<file path="src/rtl/pipe_data_select_pkg.sv">
// Shared datapath select defaults and mux-select encodings for the multicycle datapath.
// Holds widths, the return-address register number and the RegDst/ALUSrcB encodings.
package pipe_data_select_pkg;

  localparam int DATA_W_DEFAULT = 32;
  localparam int REG_ADDR_W     = 5;
  localparam logic [REG_ADDR_W-1:0] REG_ADDR_RA = 5'h1f;

  typedef enum logic [1:0] {
    REGDST_RA = 2'b00,
    REGDST_RT = 2'b01,
    REGDST_RD = 2'b10
  } regdst_e;

  typedef enum logic [1:0] {
    ALUSRCB_REG    = 2'b00,
    ALUSRCB_FOUR   = 2'b01,
    ALUSRCB_IMM    = 2'b10,
    ALUSRCB_IMM_SH = 2'b11
  } alusrcb_e;

  // True when a select value names an existing channel.
  function automatic logic sel_in_range(input int sel, input int num_in);
    return sel < num_in;
  endfunction

endpackage

</file>
<file path="src/rtl/pipe_data_select_if.sv">
// Handshake bundle of the registered selector: upstream offer, flush and downstream consume.
// master = datapath control side, slave = the selector.
interface pipe_data_select_if
  import pipe_data_select_pkg::*;
#(
  parameter int WIDTH  = DATA_W_DEFAULT,
  parameter int NUM_IN = 4,
  parameter int SEL_W  = 2
);

  logic [NUM_IN*WIDTH-1:0] in_data;
  logic [SEL_W-1:0]        in_sel;
  logic                    in_valid;
  logic                    in_ready;
  logic                    flush;
  logic [WIDTH-1:0]        out_data;
  logic [SEL_W-1:0]        out_sel;
  logic                    out_valid;
  logic                    out_ready;

  modport master (
    output in_data, in_sel, in_valid, flush, out_ready,
    input  in_ready, out_data, out_sel, out_valid
  );

  modport slave (
    input  in_data, in_sel, in_valid, flush, out_ready,
    output in_ready, out_data, out_sel, out_valid
  );

endinterface

</file>
<file path="src/rtl/pipe_data_select_comb.sv">
// Purely combinational NUM_IN-way selector; selects >= NUM_IN yield DEFAULT_VAL truncated to WIDTH.
// Zero latency, no handshake; usable directly as an unregistered datapath mux.
module data_select_comb
  import pipe_data_select_pkg::*;
#(
  parameter int          WIDTH       = DATA_W_DEFAULT,
  parameter int          NUM_IN      = 4,
  parameter int          SEL_W       = 2,
  parameter logic [31:0] DEFAULT_VAL = 32'h0000001f
) (
  input  logic [NUM_IN*WIDTH-1:0] in_data,
  input  logic [SEL_W-1:0]        sel,
  output logic [WIDTH-1:0]        out_data
);

  localparam logic [WIDTH-1:0] DEF_W = WIDTH'(DEFAULT_VAL);

  always_comb begin
    out_data = DEF_W;
    for (int k = 0; k < NUM_IN; k++) begin
      if (int'(sel) == k) out_data = in_data[k*WIDTH +: WIDTH];
    end
  end

endmodule

</file>
<file path="src/rtl/pipe_data_select.sv">
// Registered N-way selector with a one-entry valid/ready stage: 1-cycle latency, full throughput,
// in_ready = !out_valid || out_ready. Optional sticky sel_err under DATA_SELECT_RANGE_CHK_EN.
module pipe_data_select
  import pipe_data_select_pkg::*;
#(
  parameter int          WIDTH       = DATA_W_DEFAULT,
  parameter int          NUM_IN      = 4,
  parameter int          SEL_W       = 2,
  parameter logic [31:0] DEFAULT_VAL = 32'h0000001f
) (
  input  logic                clk,
  input  logic                rst_n,
  pipe_data_select_if.slave   bus
`ifdef DATA_SELECT_RANGE_CHK_EN
  ,
  output logic                sel_err
`endif
);

  logic [WIDTH-1:0] sel_val;
  logic [WIDTH-1:0] data_q;
  logic [SEL_W-1:0] sel_q;
  logic             valid_q;
  logic             accept;
  logic             consume;

  data_select_comb #(
    .WIDTH       (WIDTH),
    .NUM_IN      (NUM_IN),
    .SEL_W       (SEL_W),
    .DEFAULT_VAL (DEFAULT_VAL)
  ) u_select (
    .in_data  (bus.in_data),
    .sel      (bus.in_sel),
    .out_data (sel_val)
  );

  assign bus.in_ready  = !valid_q || bus.out_ready;
  assign bus.out_data  = data_q;
  assign bus.out_sel   = sel_q;
  assign bus.out_valid = valid_q;

  assign accept  = bus.in_valid && bus.in_ready;
  assign consume = valid_q && bus.out_ready;

  // Flush wins over a simultaneous accept; the offered value is dropped.
  always_ff @(posedge clk or negedge rst_n) begin
    if (!rst_n) begin
      data_q  <= '0;
      sel_q   <= '0;
      valid_q <= 1'b0;
    end else if (bus.flush) begin
      valid_q <= 1'b0;
    end else if (accept) begin
      data_q  <= sel_val;
      sel_q   <= bus.in_sel;
      valid_q <= 1'b1;
    end else if (consume) begin
      valid_q <= 1'b0;
    end
  end

`ifdef DATA_SELECT_RANGE_CHK_EN
  always_ff @(posedge clk or negedge rst_n) begin
    if (!rst_n) begin
      sel_err <= 1'b0;
    end else if (accept && !sel_in_range(int'(bus.in_sel), NUM_IN)) begin
      sel_err <= 1'b1;
    end
  end
`endif

endmodule

</file>
<file path="src/flat_wrapper.sv">
// flat-port wrapper written by rule: the top's interface ports become plain ports
module pipe_data_select_flat import pipe_data_select_pkg::*;
#(
  parameter int          WIDTH       = DATA_W_DEFAULT,
  parameter int          NUM_IN      = 4,
  parameter int          SEL_W       = 2,
  parameter logic [31:0] DEFAULT_VAL = 32'h0000001f
)
  (clk, rst_n, bus_in_data, bus_in_sel, bus_in_valid, bus_flush, bus_out_ready, bus_in_ready, bus_out_data, bus_out_sel, bus_out_valid);
  pipe_data_select_if #(.WIDTH(WIDTH), .NUM_IN(NUM_IN), .SEL_W(SEL_W)) bus_i ();
  input  logic clk;
  input  logic rst_n;
  input wire logic [$bits(bus_i.in_data)-1:0] bus_in_data;
  input wire logic [$bits(bus_i.in_sel)-1:0] bus_in_sel;
  input wire logic [$bits(bus_i.in_valid)-1:0] bus_in_valid;
  input wire logic [$bits(bus_i.flush)-1:0] bus_flush;
  input wire logic [$bits(bus_i.out_ready)-1:0] bus_out_ready;
  output wire logic [$bits(bus_i.in_ready)-1:0] bus_in_ready;
  output wire logic [$bits(bus_i.out_data)-1:0] bus_out_data;
  output wire logic [$bits(bus_i.out_sel)-1:0] bus_out_sel;
  output wire logic [$bits(bus_i.out_valid)-1:0] bus_out_valid;
  assign bus_i.in_data = bus_in_data;
  assign bus_i.in_sel = bus_in_sel;
  assign bus_i.in_valid = bus_in_valid;
  assign bus_i.flush = bus_flush;
  assign bus_i.out_ready = bus_out_ready;
  assign bus_in_ready = bus_i.in_ready;
  assign bus_out_data = bus_i.out_data;
  assign bus_out_sel = bus_i.out_sel;
  assign bus_out_valid = bus_i.out_valid;
  pipe_data_select #(.WIDTH(WIDTH), .NUM_IN(NUM_IN), .SEL_W(SEL_W), .DEFAULT_VAL(DEFAULT_VAL)) u_core (.clk(clk), .rst_n(rst_n), .bus(bus_i));
endmodule
</file>
<file path="config.mk">
export PLATFORM = asap7
export DESIGN_NAME = pipe_data_select_flat
export DESIGN_NICKNAME = d
export VERILOG_FILES = /design/src/rtl/pipe_data_select_pkg.sv /design/src/rtl/pipe_data_select_if.sv /design/src/rtl/pipe_data_select_comb.sv /design/src/rtl/pipe_data_select.sv /design/src/flat_wrapper.sv
export SDC_FILE = /design/constraint.sdc
export NUM_CORES = 1
export LEC_CHECK = 0
export ABC_AREA = 1
export BUFFER_PORTS_ARGS = -buffer_cell BUFx2_ASAP7_75t_R
export CAP_MARGIN = 10
export CORE_MARGIN = 1
export CORE_UTILIZATION = 53
export CORNER = BC
export CTS_CLUSTER_SIZE = 30
export DETAILED_ROUTE_END_ITERATION = 8
export HOLD_SLACK_MARGIN = 8.0
export PLACE_DENSITY = 0.95
export SLEW_MARGIN = 5
export SYNTH_ARGS = -nofsm -noshare
export SYNTH_HDL_FRONTEND = slang
export SYNTH_HIERARCHICAL = 1
export SYNTH_MINIMUM_KEEP_SIZE = 0
export SYNTH_SLANG_ARGS = --single-unit
</file>
<file path="constraint.sdc">
# times in ps, capacitances in fF
create_clock -name clk -period 174 [get_ports clk]
set_input_delay 17.4 -clock clk [delete_from_list [all_inputs] [get_ports clk]]
set_output_delay 17.4 -clock clk [all_outputs]
set_load 5 [all_outputs]
</file>
### After elaboration in Yosys (flattened, before gate mapping)

Index checks and enable logic that the tools add are counted.
Widths: inputs -> output; s select.

* bitwise operators: 1
* muxes and demuxes: 7
* reduce and logical (&&, ||, !) cells: 7
* eq/ne operators: 3

Operators with widths (number)
* $mux 32: 4
* $eq 2x2->1 const B: 2
* $mux 1: 3
* $reduce_bool 3->1: 1
* $eq 2x1->1 const B: 1
* $logic_and 1x1->1: 2
* $logic_not 2->1: 1
* $reduce_and 2->1: 1
* $logic_not 1->1: 1
* $logic_or 1x1->1: 1
* $not 1->1: 1

* register bits: 35
* output and inout bits: 36

### Longest topological paths before layout

* depth after elaboration: 5
* mapped depth: 9
* depth with buffers taken out: 7

### By module

The synthesis kept the hierarchy.

By module, submodules not included
* pipe_data_select: instances 1, sequential area each 13.268 µm², cells each 192, area an instance 31.595 µm²
* data_select_comb: instances 1, sequential area each 0.000 µm², cells each 325, area an instance 31.274 µm²

### Least setup slack after synthesis

OpenSTA, ideal clock, no wires.

* path type: input port to flip-flop
* from: input port bus_in_sel[1]
* to: register u_core.data_q[21] (netlist: u_core/bus.out_data[21])
* library setup time: 15.0 ps
* data required time: 159.0 ps
* path slack: 27.8 ps
* path buffers: 3
* cell stages on the path: 8
* data arrival time: 131.3 ps
* cell sequence: BUFx3 BUFx6f BUFx3 AND3x1 NOR2x2 NAND2x2 NOR3x1 NOR2x2

* word-level cells in the longest chain between the ends: 5
* elaborated cells on any way between the ends: 8
* those cells by class: 3 x eq/ne; 4 x mux; 1 x reduce/logical

Ends and longest elaborated chain
* from (decl): line flat_wrapper.sv:14 `input wire logic [$bits(bus_i.in_sel)-1:0] bus_in_sel;`
* $logic_not 2->1: line pipe_data_select_comb.sv:21 `if (int'(sel) == k) out_data = in_data[k*WIDTH +: WIDTH];`
* $mux 32 (3 in series): line pipe_data_select_comb.sv:21
* $mux 32 (*): line pipe_data_select_comb.sv:21
* via u_core.sel_val[21]: line pipe_data_select.sv:20 `logic [WIDTH-1:0] sel_val;`
* to (signal assigned): line pipe_data_select.sv:55 `data_q <= sel_val;`
* to (decl): line pipe_data_select.sv:21 `logic [WIDTH-1:0] data_q;`

The timed path passes the listed nets; every way through them passes the cells marked *.
A chain may end at the register's enable or synchronous reset.

### Worst setup path in the final report

* from: register u_core.valid_q (netlist: u_core/bus.out_valid)
* to: register u_core.data_q[3] (netlist: u_core/bus.out_data[3])

* word-level cells in the longest chain between the ends: 4

Ends and longest elaborated chain
* from (decl): line pipe_data_select.sv:23 `logic valid_q;`
* from (signal assigned): line pipe_data_select.sv:51 `valid_q <= 1'b0;`
* from (signal assigned): line pipe_data_select.sv:53 `valid_q <= 1'b0;`
* from (signal assigned): line pipe_data_select.sv:57 `valid_q <= 1'b1;`
* $logic_not 1->1: line pipe_data_select.sv:38 `assign bus.in_ready = !valid_q || bus.out_ready;`
* $logic_or 1x1->1: line pipe_data_select.sv:38
* $logic_and 1x1->1: line pipe_data_select.sv:43 `assign accept = bus.in_valid && bus.in_ready;`
* $reduce_and 2->1 (no source line)

No other way between the ends.

==> results_dict.tcl <==
set metrics [dict create \
    outcome "completed" \
    critPathLaunchType "register" \
    row_count 40 \
    crit_arrival_ps 200 \
    comb_power_share_pct 54.9 \
    clk_pin_slew_ps 16 \
    fin_crit_ps 172 \
    endpoint_kind "register" \
    cp_num_buf_inv 2 \
    p_int_uw 734 \
    drc 0 \
    place_area_um2 77.9 \
    track_usage_pct 10.9 \
    pre_cts_ws_ps 5.58 \
    rsz0062_at_grt "true" \
    diodes 0 \
    grt_start_max_net_pins 48 \
    cts_num_sinks 35 \
    final_cell_area_um2 80.4 \
    die_area_um2 166 \
    synth_cells 517 \
    fp.dieH_um 12.9 \
    grt_pass1_wl_um 2340 \
    yosysTopAreaCell "DFFASRHQNx1" \
    sw_frac_of_total_pct 43.2 \
    cts-buffers-inserted 5 \
    regArea_um2 13.3 \
    cts_root_buf "BUFx4" \
    p_clk_share_pct 17.6 \
    multi_input_area_um2 40.2 \
    synth_area_leaders "DFFASRHQNx1 21%, NOR2x2 16%, NOR3x1 16%" \
    die_x_um 12.9 \
    path_max_fanout 21 \
    period_share_pct 98.6 \
    worstSetupPathType "register to register" \
    maxCapViolations 0 \
    drt_first_pass_iters 4 \
    hp-class "input port to register" \
    final_antenna_net_count 0 \
    slew_headroom_pct 66.9 \
    p_seq_share_pct 27.5 \
    synth-seq-area-share_pct 21.1 \
    worstPathCellList "NOR2x2, BUFx6f, BUFx6f, NOR3x1, NOR2x2" \
    via_count 4923 \
    drive_above_1_share_pct 44.1 \
    tightest_slew_ps 106 \
    cts_tree "built" \
    wl_per_cell_um 1.83 \
    p_sw_uw 559 \
    fin_ws_ps 2.41 \
    worstPathRequired_ps 202 \
    fmax_mhz 5830 \
    clockBufferDepth 2 \
    area_growth_pct 27.9 \
    start_util_pct 53.6 \
    clock_latency_ps 41 \
    grt_pass1_vias 4909 \
    first_iter_violations 57 \
    maxSlewViolCount 0 \
    syn_area_per_cell_um2 0.122 \
    htreeDepth 2 \
    io_pins 171 \
    report.final.hold_viol_count 0 \
    nNetsFinal 867 \
    grt-ovfl-total 0 \
    finalWirelength_um 1480 \
    coreArea_um2 117 \
    clock_skew_ps 2.17 \
    port-buffer-count 170 \
    setup_viol_count_final 0 \
    synth-seq-cells 35 \
    ir_drop_v 0.00749 \
    dpl.hpwl_um 1250 \
    p_leak_uw 0.0438 \
    yosys_warnings 34 \
    place.gp.congestion 0.610 \
    synth_top_area_share_pct 21.1 \
    netlist_area_um2 62.9 \
    n_fill_cell 469 \
    drt-vias-per-instance 6.06 \
    cpPeakStageDelay_ps 51 \
    p_per_area_nw_per_um2 16100 \
    crit_family "simple AND/OR/NAND/NOR gates" \
    synthDistinctLibCells 22 \
    cp_slowest_cell "DFFASRHQNx1" \
]
==> per-layer routing <==
layer  global-route usage [%]  wire length (µm)  share of wire [%]  vias to the layer above
M5                       4.70               107                7.2                        0
M4                       3.85               177                 12                      123
M7                          0                 0                  0                        -
M1                          -                 -                  -                     1925
M3                       22.6               743                 50                      379
M2                       22.0               456                 31                     2496
M6                          0                 0                  0                        0
==> cell type report <==
cell class | instances | area share [%]
tie cells | 35 | 1.90
repair inverters | 1 | 0.109
inverters | 126 | 7.07
flip-flops and latches | 35 | 16.5
multi-input cells | 323 | 49.9
well taps | 80 | 2.90
clock buffers | 8 | 1.16
repair buffers | 205 | 20.4
==> state kept, by name, indices dropped and copies added (netlist names) <==
signal                cells
u_core/bus.out_data      32
u_core/bus.out_sel        2
u_core/bus.out_valid      1
==> cell families after synthesis <==
family          after synthesis  share of synthesized area (%)
compound gates               50                           9.25
buf+inv                     158                           15.8
flops                        35                           21.1
other cells                   1                         0.0696
simple gates                273                           53.8
==> repair_timing <==
action                                  CTS  global route
endpoints found under the setup margin    1            17
pin swaps                                 1             1
hold buffers                              7             0
endpoints found under the hold margin    36             0
gates cloned                              1             0
resized for setup                         1             5
setup buffers                             2             2
==> worst reg2reg max path, stage by stage (launching register included) <==
cell         delay (ps)
DFFASRHQNx1          51
NOR2x2               21
BUFx6f               20
BUFx6f               24
NOR3x1               34
NOR2x2               10
==> layout by cell type, fill, tap and decap left out, drive strengths merged <==
cell	count
AND3	32
NOR3	61
AND2	5
TIEHI	35
DFFASRHQN	35
AOI21	44
OAI21	5
OA21	1
BUF	213
INV	127
NAND2	30
NOR2	145
==> power groups by stage <==
| stage | Combinational [µW] | Clock, µW | Sequential, µW |
|---|---|---|---|
| floorplan | 524 | 0 | 360 |
| global placement | 686 | 0 | 361 |
| detailed placement | 695 | 0 | 363 |
| CTS | 703 | 226 | 356 |
| global route | 737 | 236 | 357 |
| finish | 710 | 228 | 356 |
==> per-stage QoR <==
stage          std cells  hold slack (ps)  power, µW  TNS (ps)  utilization, %
2_1_floorplan        551            0.497        885         0               -
3_3_place_gp         793             39.6       1050         0            66.5
3_5_place_dp         793             39.8       1060         0            66.5
4_1_cts              811             8.16       1280         0            68.0
5_1_grt              813             8.55       1330    -0.259            68.6
6_report             813             8.51       1290         0            68.6
==> synthesized netlist by cell type <==
| cell type | count |
|---|---|
| INVx2 | 3 |
| NAND2x1 | 7 |
| BUFx12f | 5 |
| OA21x2 | 1 |
| INVx8 | 1 |
| AND2x2 | 5 |
| BUFx4f | 4 |
| AND3x1 | 32 |
| DFFASRHQNx1 | 35 |
| BUFx5 | 1 |
| NAND2x2 | 23 |
| INVx3 | 1 |
| TIEHIx1 | 1 |
| BUFx6f | 9 |
| BUFx2 | 7 |
| BUFx3 | 6 |
| NOR3x1 | 61 |
| AOI21x1 | 44 |
| OAI21x1 | 5 |
| NOR2x2 | 71 |
| NOR2x1 | 74 |
| INVx1 | 121 |
==> path summary, 6_finish.rpt <==
check / startpoint / to / slack (ps) / depth (start not counted)
max in group asynchronous: rst_n / u_core/bus.out_data[2] / 107 / 4
min in group asynchronous: rst_n / u_core/bus.out_data[31] / 16 / 3
setup reg to reg: u_core/bus.out_valid / u_core/bus.out_data[3] / 2 / 5
setup / recovery: u_core/bus.out_valid / u_core/bus.out_data[3] / 2 / 5
hold reg to reg: u_core/bus.out_data[23] / u_core/bus.out_data[23] / 50 / 3
hold / removal: bus_in_data[0] / u_core/bus.out_data[0] / 9 / 5
Power figures use the tool's default switching activity.
